--- config.mk ---
export PLATFORM = asap7
export DESIGN_NAME = branch_predictor
export DESIGN_NICKNAME = d
export VERILOG_FILES = /design/src/rtl/branch_pkg.sv /design/src/rtl/sat_counter2.sv /design/src/rtl/branch_predictor.sv
export SDC_FILE = /design/constraint.sdc
export NUM_CORES = 1
export LEC_CHECK = 0
export BUFFER_PORTS_ARGS = -buffer_cell BUFx3_ASAP7_75t_R
export CAP_MARGIN = 20
export CELL_PAD_IN_SITES_DETAIL_PLACEMENT = 1
export CELL_PAD_IN_SITES_GLOBAL_PLACEMENT = 1
export CORE_ASPECT_RATIO = 1.2
export CORE_MARGIN = 1
export CORE_UTILIZATION = 25
export CORNER = TC
export CTS_BUF_LIST = BUFx16f_ASAP7_75t_R
export DETAILED_ROUTE_END_ITERATION = 12
export PLACE_DENSITY = 0.58
export SYNTH_ARGS = -nofsm -noshare
export SYNTH_HDL_FRONTEND = slang
export SYNTH_SLANG_ARGS = --single-unit
--- constraint.sdc ---
# times in ps, capacitances in fF
create_clock -name clk -period 511 [get_ports clk]
set_clock_uncertainty 5 [all_clocks]
set_input_delay 25.55 -clock clk [delete_from_list [all_inputs] [get_ports clk]]
set_output_delay 25.55 -clock clk [all_outputs]
set_load 0.5 [all_outputs]
--- src/rtl/branch_pkg.sv ---
// Shared encodings for the 2-bit branch history counters.
package branch_pkg;

    typedef enum logic [1:0] {
        STRONG_NT = 2'd0,
        WEAK_NT   = 2'd1,
        WEAK_T    = 2'd2,
        STRONG_T  = 2'd3
    } bht_cnt_e;

    localparam bht_cnt_e CNT_RESET = WEAK_NT;

endpackage

--- src/rtl/sat_counter2.sv ---
// 2-bit saturating up/down counter; one instance per branch history entry.
module sat_counter2
    import branch_pkg::*;
(
    input  logic     clk_i,
    input  logic     rst_ni,
    input  logic     en_i,
    input  logic     up_i,
    output bht_cnt_e cnt_o
);

    bht_cnt_e cnt_q, cnt_d;

    function automatic bht_cnt_e sat_step(input bht_cnt_e c, input logic up);
        bht_cnt_e r;
        r = c;
        if (up && (c != STRONG_T)) begin
            r = bht_cnt_e'(c + 2'd1);
        end else if (!up && (c != STRONG_NT)) begin
            r = bht_cnt_e'(c - 2'd1);
        end
        return r;
    endfunction

    always_comb begin
        cnt_d = cnt_q;
        if (en_i) begin
            cnt_d = sat_step(cnt_q, up_i);
        end
    end

    always_ff @(posedge clk_i or negedge rst_ni) begin
        if (!rst_ni) begin
            cnt_q <= CNT_RESET;
        end else begin
            cnt_q <= cnt_d;
        end
    end

    assign cnt_o = cnt_q;

endmodule

--- src/rtl/branch_predictor.sv ---
// Bimodal branch predictor: fetch-stage prediction, execute-stage resolve,
// one-cycle flush/redirect on mispredict, and branch/mispredict statistics.
module branch_predictor
    import branch_pkg::*;
#(
    parameter int BHT_ENTRIES = 16,
    parameter int IDX_W       = 4
) (
    input  logic        clk,
    input  logic        reset,
    input  logic [31:0] if_pc,
    input  logic        if_is_branch,
    output logic        pred_taken,
    input  logic        ex_valid,
    input  logic [31:0] ex_pc,
    input  logic        ex_pred_taken,
    input  logic        ex_taken,
    input  logic [31:0] ex_target,
    output logic        flush,
    output logic [31:0] redirect_pc,
    output logic [15:0] br_count,
    output logic [15:0] mp_count
);

    logic [1:0]       cnt [BHT_ENTRIES];
    logic [IDX_W-1:0] if_idx, ex_idx;
    logic             qual, mispred;

    logic        flush_q, flush_d;
    logic [31:0] redirect_q, redirect_d;
    logic [15:0] br_q, br_d, mp_q, mp_d;

    logic        unused_pc_bits;
    assign unused_pc_bits = ^{if_pc[31:IDX_W+2], if_pc[1:0]};

    assign if_idx = if_pc[IDX_W+1:2];
    assign ex_idx = ex_pc[IDX_W+1:2];

    // A resolve arriving during a flush belongs to the squashed wrong path.
    assign qual    = ex_valid && !flush_q;
    assign mispred = qual && (ex_taken != ex_pred_taken);

    for (genvar g = 0; g < BHT_ENTRIES; g++) begin : g_bht
        bht_cnt_e cnt_e;
        sat_counter2 u_cnt (
            .clk_i  (clk),
            .rst_ni (reset),
            .en_i   (qual && (ex_idx == IDX_W'(g))),
            .up_i   (ex_taken),
            .cnt_o  (cnt_e)
        );
        assign cnt[g] = cnt_e;
    end

    assign pred_taken = if_is_branch && cnt[if_idx][1];

    always_comb begin
        flush_d    = mispred;
        redirect_d = redirect_q;
        br_d       = br_q;
        mp_d       = mp_q;
        if (mispred) begin
            redirect_d = ex_taken ? ex_target : (ex_pc + 32'd4);
        end
        if (qual) begin
            br_d = br_q + 16'd1;
        end
        if (mispred) begin
            mp_d = mp_q + 16'd1;
        end
    end

    always_ff @(posedge clk or negedge reset) begin
        if (!reset) begin
            flush_q    <= 1'b0;
            redirect_q <= 32'd0;
            br_q       <= 16'd0;
            mp_q       <= 16'd0;
        end else begin
            flush_q    <= flush_d;
            redirect_q <= redirect_d;
            br_q       <= br_d;
            mp_q       <= mp_d;
        end
    end

    assign flush       = flush_q;
    assign redirect_pc = redirect_q;
    assign br_count    = br_q;
    assign mp_count    = mp_q;

endmodule
======== Word-level counts from Yosys, hierarchy flattened ========
Index checks and enable logic that the tools add are counted.
W data, S select, Z words.
word-level totals
  bits in registers ....................... 97
  input bits .............................. 102
  output and inout bits ................... 66
  logic and storage cells ................. 227
operators by class
  add/sub/neg operators ................... 35
  order comparisons ....................... 1
  eq/ne operators ......................... 32
  mux-type cells .......................... 36
  bitwise gates (word level) .............. 1
  reductions and logical operators ........ 102
operators by type and width
  operator                 count
  $mux W2                  34
  $reduce_bool A2 Y1       32
  $logic_and A1 B1 Y1      51
  $add A16 B1 Y16 const B  2
  $add A2 B1 Y2 const B    16
  $add A32 B3 Y32 const B  1
  $eq A4 B4 Y1 const B     8
  $mux W32                 1
  $ne A2 B2 Y1 const B     16
  $reduce_and A2 Y1        16
  $sub A2 B1 Y2 const B    16
  $eq A4 B3 Y1 const B     4
  $bmux W2 S4              1
  $eq A4 B2 Y1 const B     2
  $ge A5 B5 Y1 const B     1
  $not A4 Y5               1
  $eq A4 B1 Y1 const B     1
  $logic_not A4 Y1         1
  $logic_not A1 Y1         2
  $ne A1 B1 Y1             1

======== Logic depth before layout (Yosys ltp) ========
Gate-level depths: netlist (run 1).
  depth after elaboration ................. 5
  gate-level depth with buffers ........... 8
  mapped depth without buffers ............ 6

======== Cells and area by module ========
From an unflattened synthesis (run 1), not the netlist that was laid out.
second synthesis, totals
  cells, all modules ...................... 664
  area, all modules ....................... 90.294 µm²
by module, submodules not included
  module            times used  cells each  area each (µm²)  sequential area each (µm²)
  branch_predictor  1           456         62.067           24.640
  sat_counter2      16          13          1.764            0.758

======== Least setup slack after synthesis (run 1) ========
No wires, ideal clock.
  kind .................................... reg2reg
  start ................................... register br_q[0] (netlist: br_count[0])
  end ..................................... register br_q[15] (netlist: br_count[15])
  setup time .............................. 24.1 ps
  arrival ................................. 283.0 ps
  required time ........................... 481.9 ps
  path slack .............................. 198.9 ps
  cell stages (with the launch flop) ...... 7
  path buffers ............................ 1
  period minus slack after synthesis ...... 312.1 ps
  cell sequence ........................... DFFASRHQNx1 > OR2x2 > OR5x1 > OR4x1 > BUFx3 > OR5x1 > XNOR2x1
between the ends
  cells in the longest elaborated chain, start to end .. 1
ends and longest elaborated chain
  what                    line                    text
  from (decl)             branch_predictor.sv:31  logic [15:0] br_q, br_d, mp_q, mp_d;
  from (signal assigned)  branch_predictor.sv:82  br_q <= br_d;
  $add A16 B1 Y16         branch_predictor.sv:66  br_d = br_q + 16'd1;
Every way passes these cells.
A chain may end at the register's enable or synchronous reset.

======== Final worst setup path (run 1) ========
  start ................................... register flush_q (netlist: flush)
  end ..................................... register br_q[15] (netlist: br_count[15])
between the ends
  cells in the longest elaborated chain, start to end .. 2
ends and longest elaborated chain
  what                    line                    text
  from (decl)             branch_predictor.sv:29  logic flush_q, flush_d;
  from (signal assigned)  branch_predictor.sv:80  flush_q <= flush_d;
  $logic_not A1 Y1        branch_predictor.sv:40  assign qual = ex_valid && !flush_q;
  $logic_and A1 B1 Y1     branch_predictor.sv:40
Every way passes these cells.

==> impl_metrics.ini, run 1 <==
[outcome]
status = finished, final reports clean

[sta]
worst_slack_ps = 168
fmax_mhz = 2920
hold_viol = 0
rsz0062_at_grt = false
min_period_ps = 343
tightest_slew_ps = 202
slew_viol_final = 0
tns_ps = 0
slew_headroom_pct = 36.9
post-route-period-util_pct = 67.0
finalSetupViolCount = 0

[floorplan]
rows = 75
ios = 168
core_sq_um = 347
dieArea_sq_um = 433
die_x_microns = 19.2
initial_core_util_pct = 25.5
chipHeight_microns = 22.6

[placed_design]
gp_congestion = 0.527
dpl_cell_area_sq_um = 107
dp_hpwl_mm = 1.69
pre_cts_slack_ps = 166
numPlacedInstances = 1009
io_buffers = 139

[setup_path]
critPathMostFrequentCell = OR5x1
critPathSlowestCell = DFFASRHQNx1
crit_type = register to register
max_stage_delay_ps = 68
start_kind = register
arrival_ps = 367
path_max_fanout = 12
crit_required_ps = 535
crit_chain = NAND2x1 -> OR5x1 -> OR4x1 -> OR5x1 -> XNOR2x1
worst_setup_path_end_kind = register

[power]
switching_power_mw = 0.216
power_frac_seq_pct = 39.0
pwr-share-clk_pct = 32.3
switching_share_pct = 31.1
power.density_mw_per_mm2 = 6250
intPower_mw = 0.480
ir_drop_mv = 2.32
p_leak_nw = 83.5
comb_power_share_pct = 28.7

[finish]
syn2layout_area_growth_pct = 26.1
antenna_cells = 0
final_cell_area_sq_um = 111
fill_cells = 1947
final_cells = 1025
fin_util_pct = 32.1
layout.nets = 973
drive_gt1_share_pct = 32.6

[yosys]
syn_avg_cell_area_sq_um = 0.137
synth-seq-cells = 97
ys_seq_area_share_pct = 41.6
synthDistinctLibCells = 29
syn_inst = 646
syn_area_sq_um = 88.3
yosys_warnings = 1

[clock_network]
clk_pin_slew_ps = 16
cts_root_buf = BUFx16f
cts_buffer_depth = 2
cts_buffers = 9
cts_resized = 0
clk_latency_ps = 50
cts_setup_buffers = 0
cts.htree.levels = 3
postCtsHoldBufs = 1
cts.sinks = 97
tritoncts = built

[drt]
drtIter0Drc = 136
drtPass1Iterations = 4
viasPerCell = 6.52
vias = 6687
wirelength_mm = 2.27
ant_nets = 0
wl_per_cell_microns = 2.22
post-route-drc-count = 0

[global_route]
track_usage_pct = 6.44
grt_pass1_wl_mm = 3.49
grt-ovfl-total = 0
grt_max_degree = 60
grt_pass1_vias = 6608

[hold_path]
hold_path_class = primary input to async pin

[flow_run]
max_cap_viol_count = 0
per-stage QoR:
stage | hold WS, ps | total power, mW
after floorplan | -6.12 | 0.389
after global placement | 50.4 | 0.478
after detailed placement | 52.3 | 0.479
after CTS | 0.260 | 0.705
after global routing | 2.12 | 0.724
final | 3.23 | 0.696
area by class of cell:
type                            instances  area [sq um]  share of cell area, %
Clock buffer                            9          2.89                   2.59
Tie cell                               97          4.24                   3.81
Clock inverter                          6         0.933                  0.838
Timing Repair Buffer                  146          12.8                   11.5
Sequential cell                        97          36.8                   33.0
Tap cell                              150          4.37                   3.93
Multi-Input combinational cell        399          44.1                   39.6
Inverter                              121          5.31                   4.77
critical path: cells and delay by family, from the launching register on:
kind / cells / cell delay [ps]
xor gates and xnor gates: 1 / 14
DFF: 1 / 68
and+or+nand+nor: 4 / 232
layer usage:
layer / vias up / part of all wire [%] / track usage, % / wire length (microns)
M6: 0 / 0 / 0 / 0
M1: 2544 / - / - / -
M7: - / 0 / 0 / 0
M4: 72 / 8.0 / 2.85 / 183
M3: 280 / 50 / 13.3 / 1130
M5: 0 / 3.5 / 1.91 / 79
M2: 3791 / 39 / 13.4 / 883
cell usage after synthesis (all sizes together):
master	number	area share (%)
OAI22	1	0.17
OR5	7	0.92
OA21	23	2.7
AND2	25	2.5
NAND2	45	4.5
TIEHI	1	0.050
OA22	1	0.17
OA211	22	2.9
AOI22	3	0.50
AND5	14	1.8
INV	121	6.0
OR2	6	0.59
OR4	12	1.4
AO21	49	4.9
AND4	20	2.3
XOR2	3	0.54
AO22	5	0.74
BUF	28	2.4
AND3	35	3.5
XNOR2	48	8.8
NOR2	11	1.1
OAI21	15	2.0
OR3	22	2.2
DFFASRHQN	97	42
AOI221	16	3.7
AO221	3	0.50
AOI21	13	1.7
worst paths after layout:
check,cells past startpoint,slack [ps],start,end
setup / recovery,5,168,flush$_DFF_PN0_,br_count[15]$_DFFE_PN0P_
max in group asynchronous,3,354,reset,mp_count[3]$_DFFE_PN0P_
hold reg to reg,1,53,redirect_pc[1]$_DFFE_PN0P_,redirect_pc[1]$_DFFE_PN0P_
setup reg to reg,5,168,flush$_DFF_PN0_,br_count[15]$_DFFE_PN0P_
hold / removal,2,3,reset,br_count[9]$_DFFE_PN0P_
min in group clk,3,4,ex_pc[31],redirect_pc[31]$_DFFE_PN0P_
state kept, by name, indices dropped and copies added, names as in the netlist:
| name | flops |
|---|---|
| g_bht.u_cnt.cnt_o | 32 |
| mp_count | 16 |
| redirect_pc | 32 |
| br_count | 16 |
| flush | 1 |
power by group through the flow:
stage	clock, mW	sequential, mW	combinational, mW
3_3_place_gp	0	0.276	0.202
6_report	0.225	0.272	0.200
5_1_grt	0.236	0.275	0.213
4_1_cts	0.229	0.272	0.204
3_5_place_dp	0	0.276	0.203
2_1_floorplan	0	0.270	0.119
cell usage in the layout (no fill, tap or decap), drive strengths merged:
| master | Yosys | routed |
|---|---|---|
| AND5 | 14 | 14 |
| AOI21 | 13 | 13 |
| AOI22 | 3 | 3 |
| OR2 | 6 | 6 |
| OA22 | 1 | 1 |
| TIEHI | 1 | 97 |
| DFFASRHQN | 97 | 97 |
| AND3 | 35 | 35 |
| XOR2 | 3 | 3 |
| OA21 | 23 | 23 |
| AO21 | 49 | 49 |
| OAI21 | 15 | 15 |
| BUF | 28 | 155 |
| OR5 | 7 | 7 |
| AO221 | 3 | 3 |
| NAND2 | 45 | 45 |
| AOI221 | 16 | 16 |
| INV | 121 | 125 |
| CKINVDC | 0 | 2 |
| AND2 | 25 | 25 |
| NOR2 | 11 | 11 |
| AO22 | 5 | 5 |
| OA211 | 22 | 22 |
| OAI22 | 1 | 1 |
| XNOR2 | 48 | 48 |
| OR3 | 22 | 22 |
| OR4 | 12 | 12 |
| AND4 | 20 | 20 |
logic make-up (layout without fill, tap and decap cells):
| logic type | after synthesis | count (layout) | synth area share (%) |
|---|---|---|---|
| other | 1 | 97 | 0.0495 |
| DFF | 97 | 97 | 41.6 |
| AOI/OAI and AO/OA | 151 | 151 | 19.9 |
| buffers and inverters | 149 | 282 | 8.36 |
| and+or+nand+nor | 197 | 197 | 20.7 |
| xor gates and xnor gates | 51 | 51 | 9.33 |
Power figures use the tool's default switching activity.
==> run 2: changes to the inputs <==
- clock period: 511 -> 360 ps (I/O delays scaled with it)
==> impl_metrics.ini, run 2 (same netlist as run 1, synthesis figures left out) <==
[clock_network]
cts_buffers = 9
cts.htree.levels = 3
cts_setup_buffers = 0
cts_buffer_depth = 2
tritoncts = built
clk_latency_ps = 50
cts.sinks = 97
clk_pin_slew_ps = 13
cts_root_buf = BUFx16f

[floorplan]
dieArea_sq_um = 433
rows = 75
die_x_microns = 19.2
chipHeight_microns = 22.6
initial_core_util_pct = 25.5
ios = 168
core_sq_um = 347

[placed_design]
dpl_cell_area_sq_um = 108
dp_hpwl_mm = 1.73
io_buffers = 139
gp_congestion = 0.540

[sta]
min_period_ps = 327
slew_viol_final = 0
hold_viol = 0
slew_headroom_pct = 40.7
tns_ps = 0
finalSetupViolCount = 0
post-route-period-util_pct = 90.8
rsz0062_at_grt = false
fmax_mhz = 3060
tightest_slew_ps = 190

[setup_path]
path_max_fanout = 12
crit_required_ps = 383
crit_path_end = redirect_pc[0]$_DFFE_PN0P_
r2r_end = redirect_pc[0]$_DFFE_PN0P_
arrival_ps = 350
start_kind = register
crit_type = register to register
reg2reg_from = flush$_DFF_PN0_
worst_setup_path_end_kind = register
worst_r2r_path_depth = 7
rrSetupSlack_ps = 33
startpoint = flush$_DFF_PN0_

[outcome]
status = finished, final reports clean

[global_route]
m2_usage_pct = 14.4
grt.m4_usage_pct = 2.89
grt_pass1_wl_mm = 3.57
grt_max_degree = 60
grt_pass1_vias = 6614
track_usage_pct = 6.62
grtUsagem3_pct = 13.2
grt_busiest_layer = M2
grt-ovfl-total = 0

[finish]
layout.nets = 1002
final_cell_mix = 150 x BUFx3, 120 x INVx1, 97 x DFFASRHQNx1, 97 x TIEHIx1, 49 x AO21x1
layout_commonest_cell = BUFx3
antenna_cells = 0
fill_cells = 2030
final_cell_area_sq_um = 114
drive_gt1_share_pct = 35.0
syn2layout_area_growth_pct = 29.0

[drt]
wl_per_cell_microns = 2.19
ant_nets = 0
drtPass1Iterations = 3
wirelength_mm = 2.31
vias = 6804
post-route-drc-count = 0
viasPerCell = 6.45
drtIter0Drc = 172

[power]
ir_drop_mv = 3.40
power.density_mw_per_mm2 = 8870
p_leak_nw = 86.7

[hold_path]
hold_path_class = primary input to register

[flow_run]
max_cap_viol_count = 0
[run 2: changes by cell type in the layout (fill, tap and decap cells not counted), sizes merged]
cell,before,now
BUF,155,184
INV,125,126
[run 2: power by group]
part,switching [mW],internal [mW],leakage (nW)
clock,0.147,0.183,5.41
sequential,0.0447,0.340,17.4
combinational,0.127,0.169,63.9
total,0.318,0.692,86.7
[run 2: layout make-up]
cell class              instances  area, sq um  area share (%)
clock buffers                   9         2.89            2.53
well taps                     150         4.37            3.84
repair buffers                175         15.1            13.2
inverters                     121         5.31            4.66
tie cells                      97         4.24            3.72
multi-input cells             399         44.2            38.8
clock inverters                 7         1.09           0.960
flip-flops and latches         97         36.8            32.3
[run 2: through the flow]
| step | utilization (%) | cells | power [mW] | worst slack, ps | hold slack [ps] |
|---|---|---|---|---|---|
| 2_1_floorplan | - | 742 | 0.552 | 47.9 | -13.7 |
| 3_3_place_gp | 31.2 | 1016 | 0.682 | 27.7 | 49.9 |
| 3_5_place_dp | 31.2 | 1016 | 0.684 | 26.8 | 49.4 |
| 4_1_cts | 32.8 | 1055 | 1.02 | 11.7 | 0.208 |
| 5_1_grt | 32.9 | 1055 | 1.05 | 17.2 | 1.45 |
| 6_report | 32.9 | 1055 | 1.01 | 33.0 | 4.17 |
[run 2: repair_timing]
action                                  4_1_cts  5_1_grt
endpoints found under the setup margin        0        2
hold endpoints to repair                     41        0
hold buffers                                 23        0
gates resized for setup                       0        1
[run 2: how the worst min path moves through the flow]
stage,slack [ps],from,cells after the start,to
2_1_floorplan,-14,reset,0,g_bht[0].u_cnt.cnt_o[0]$_DFFE_PN1P_
3_3_place_gp,50,reset,1,br_count[9]$_DFFE_PN0P_
3_5_place_dp,49,reset,1,br_count[9]$_DFFE_PN0P_
4_1_cts,0.2,ex_target[20],4,redirect_pc[20]$_DFFE_PN0P_
5_1_grt,1,ex_pc[17],3,redirect_pc[17]$_DFFE_PN0P_
6_report,4,ex_target[2],4,redirect_pc[2]$_DFFE_PN0P_
[run 2: layer usage]
metal	up-vias	routed length (microns)
M1	2605	-
M2	3869	927
M3	260	1120
M4	70	187
M5	0	76
M6	0	0
M7	-	0
[run 2: worst max-delay path: stages (launching register included)]
cell and delay (ps):
DFFASRHQNx1 74, NAND2x2 40, OR2x2 31, INVx1 34, BUFx3 44, OA211x2 42
BUFx2 21, AOI21x1 11
==> run 3: changes to the inputs <==
- CTS_BUF_LIST: BUFx16f_ASAP7_75t_R -> default
==> impl_metrics.ini, run 3 (same netlist as run 1, synthesis figures left out) <==
[global_route]
grt-ovfl-total = 0
grt_max_degree = 60
track_usage_pct = 7.00
grt_pass1_vias = 7082
grt_pass1_wl_mm = 3.77

[hold_path]
hold_path_class = primary input to async pin

[clock_network]
cts_setup_buffers = 0
tritoncts = built
cts.htree.levels = 3
cts_buffer_depth = 2
cts.sinks = 97
cts_buffers = 9
clk_pin_slew_ps = 33
clk_latency_ps = 71
cts_root_buf = BUFx4

[drt]
ant_nets = 0
wirelength_mm = 2.43
drtIter0Drc = 152
vias = 7289
post-route-drc-count = 0
drtPass1Iterations = 3
viasPerCell = 6.39
wl_per_cell_microns = 2.13

[floorplan]
dieArea_sq_um = 433
die_x_microns = 19.2
ios = 168
chipHeight_microns = 22.6
core_sq_um = 347
initial_core_util_pct = 25.5
rows = 75

[finish]
final_cell_area_sq_um = 118
syn2layout_area_growth_pct = 34.1
antenna_cells = 0
layout.nets = 1087
final_cell_mix = 150 x BUFx3, 120 x INVx1, 108 x BUFx2, 97 x DFFASRHQNx1, 97 x TIEHIx1
fill_cells = 2114
drive_gt1_share_pct = 40.6
layout_commonest_cell = BUFx3
regArea_sq_um = 36.8
multi_input_area_sq_um = 44.2

[setup_path]
critPathSlowestCell = DFFASRHQNx1
arrival_ps = 377
start_kind = register
crit_required_ps = 406
max_stage_delay_ps = 80
crit_family = buffers and inverters
worst_setup_path_end_kind = register
crit_chain = NAND2x2 -> OR2x2 -> INVx1 -> BUFx3 -> OA211x2 -> BUFx2 -> AOI21x1
cp_num_buf_inv = 3
path_max_fanout = 12
crit_type = register to register

[sta]
hold_viol = 0
fmax_mhz = 3020
slew_headroom_pct = 44.8
rsz0062_at_grt = false
tns_ps = 0
slew_viol_final = 0
tightest_slew_ps = 177
finalSetupViolCount = 0
min_period_ps = 331
post-route-period-util_pct = 91.9

[flow_run]
max_cap_viol_count = 0

[placed_design]
dp_hpwl_mm = 1.73
dpl_cell_area_sq_um = 108
io_buffers = 139
gp_congestion = 0.540

[power]
p_leak_nw = 89.6
ir_drop_mv = 1.70
power.density_mw_per_mm2 = 7630

[outcome]
status = finished, final reports clean
==> run 3: cell count changes in the layout (fill, tap and decap cells not counted), sizes merged <==
cell	before	now
INV	126	124
BUF	184	271
==> run 3: metal layers <==
metal	GRT usage, %	share of wire, %	up-vias	wire length (microns)
M1	-	-	2775	-
M2	14.8	39	4116	949
M3	14.6	50	325	1220
M4	2.94	7.8	73	190
M5	1.80	2.7	0	66
M6	0	0	0	0
M7	0	0	-	0
==> run 3: power by group <==
| group | internal, mW | switching [mW] |
|---|---|---|
| Combinational | 0.187 | 0.134 |
| Clock | 0.0739 | 0.127 |
| Sequential | 0.337 | 0.0449 |
==> run 3: repair_timing <==
item | CTS | global route
endpoints found under the hold margin | 74 | 1
hold buffers | 107 | 1
gates resized for setup | 0 | 1
endpoints found under the setup margin | 0 | 3
==> run 3: stage by stage <==
step	hold WS, ps	util, %	power [mW]	cells	setup WS (ps)
after global routing	0.381	34.2	0.943	1140	14.5
after CTS	0.277	34.1	0.913	1139	9.12
after global placement	49.9	31.2	0.682	1016	27.7
final	3.25	34.2	0.903	1140	29.2
after detailed placement	49.4	31.2	0.684	1016	26.8
after floorplan	-13.7	-	0.552	742	47.9
==> run 3: cell type report <==
class	instances	area share (%)
clock buffers	11	1.07
clock inverters	5	0.825
inverters	121	4.48
multi-input cells	399	37.3
flip-flops and latches	97	31.1
well taps	150	3.69
tie cells	97	3.58
repair buffers	260	18.0
==> run 3: tightest hold or removal path, stage by stage <==
cell and delay [ps]:
BUFx2 13, BUFx2 16, BUFx2 16, BUFx3 41
==> run 3: final timing paths <==
kind / startpoint / endpoint / slack, ps / cells past startpoint
worst max-delay path: flush$_DFF_PN0_ / redirect_pc[0]$_DFFE_PN0P_ / 29 / 7
worst min-delay path: reset / g_bht[14].u_cnt.cnt_o[0]$_DFFE_PN1P_ / 3 / 4
worst max register to register: flush$_DFF_PN0_ / redirect_pc[0]$_DFFE_PN0P_ / 29 / 7
worst min register to register: redirect_pc[1]$_DFFE_PN0P_ / redirect_pc[1]$_DFFE_PN0P_ / 51 / 1
max in group asynchronous: reset / g_bht[11].u_cnt.cnt_o[1]$_DFFE_PN0P_ / 230 / 5
min in group clk: ex_pc[4] / g_bht[3].u_cnt.cnt_o[1]$_DFFE_PN0P_ / 6 / 4
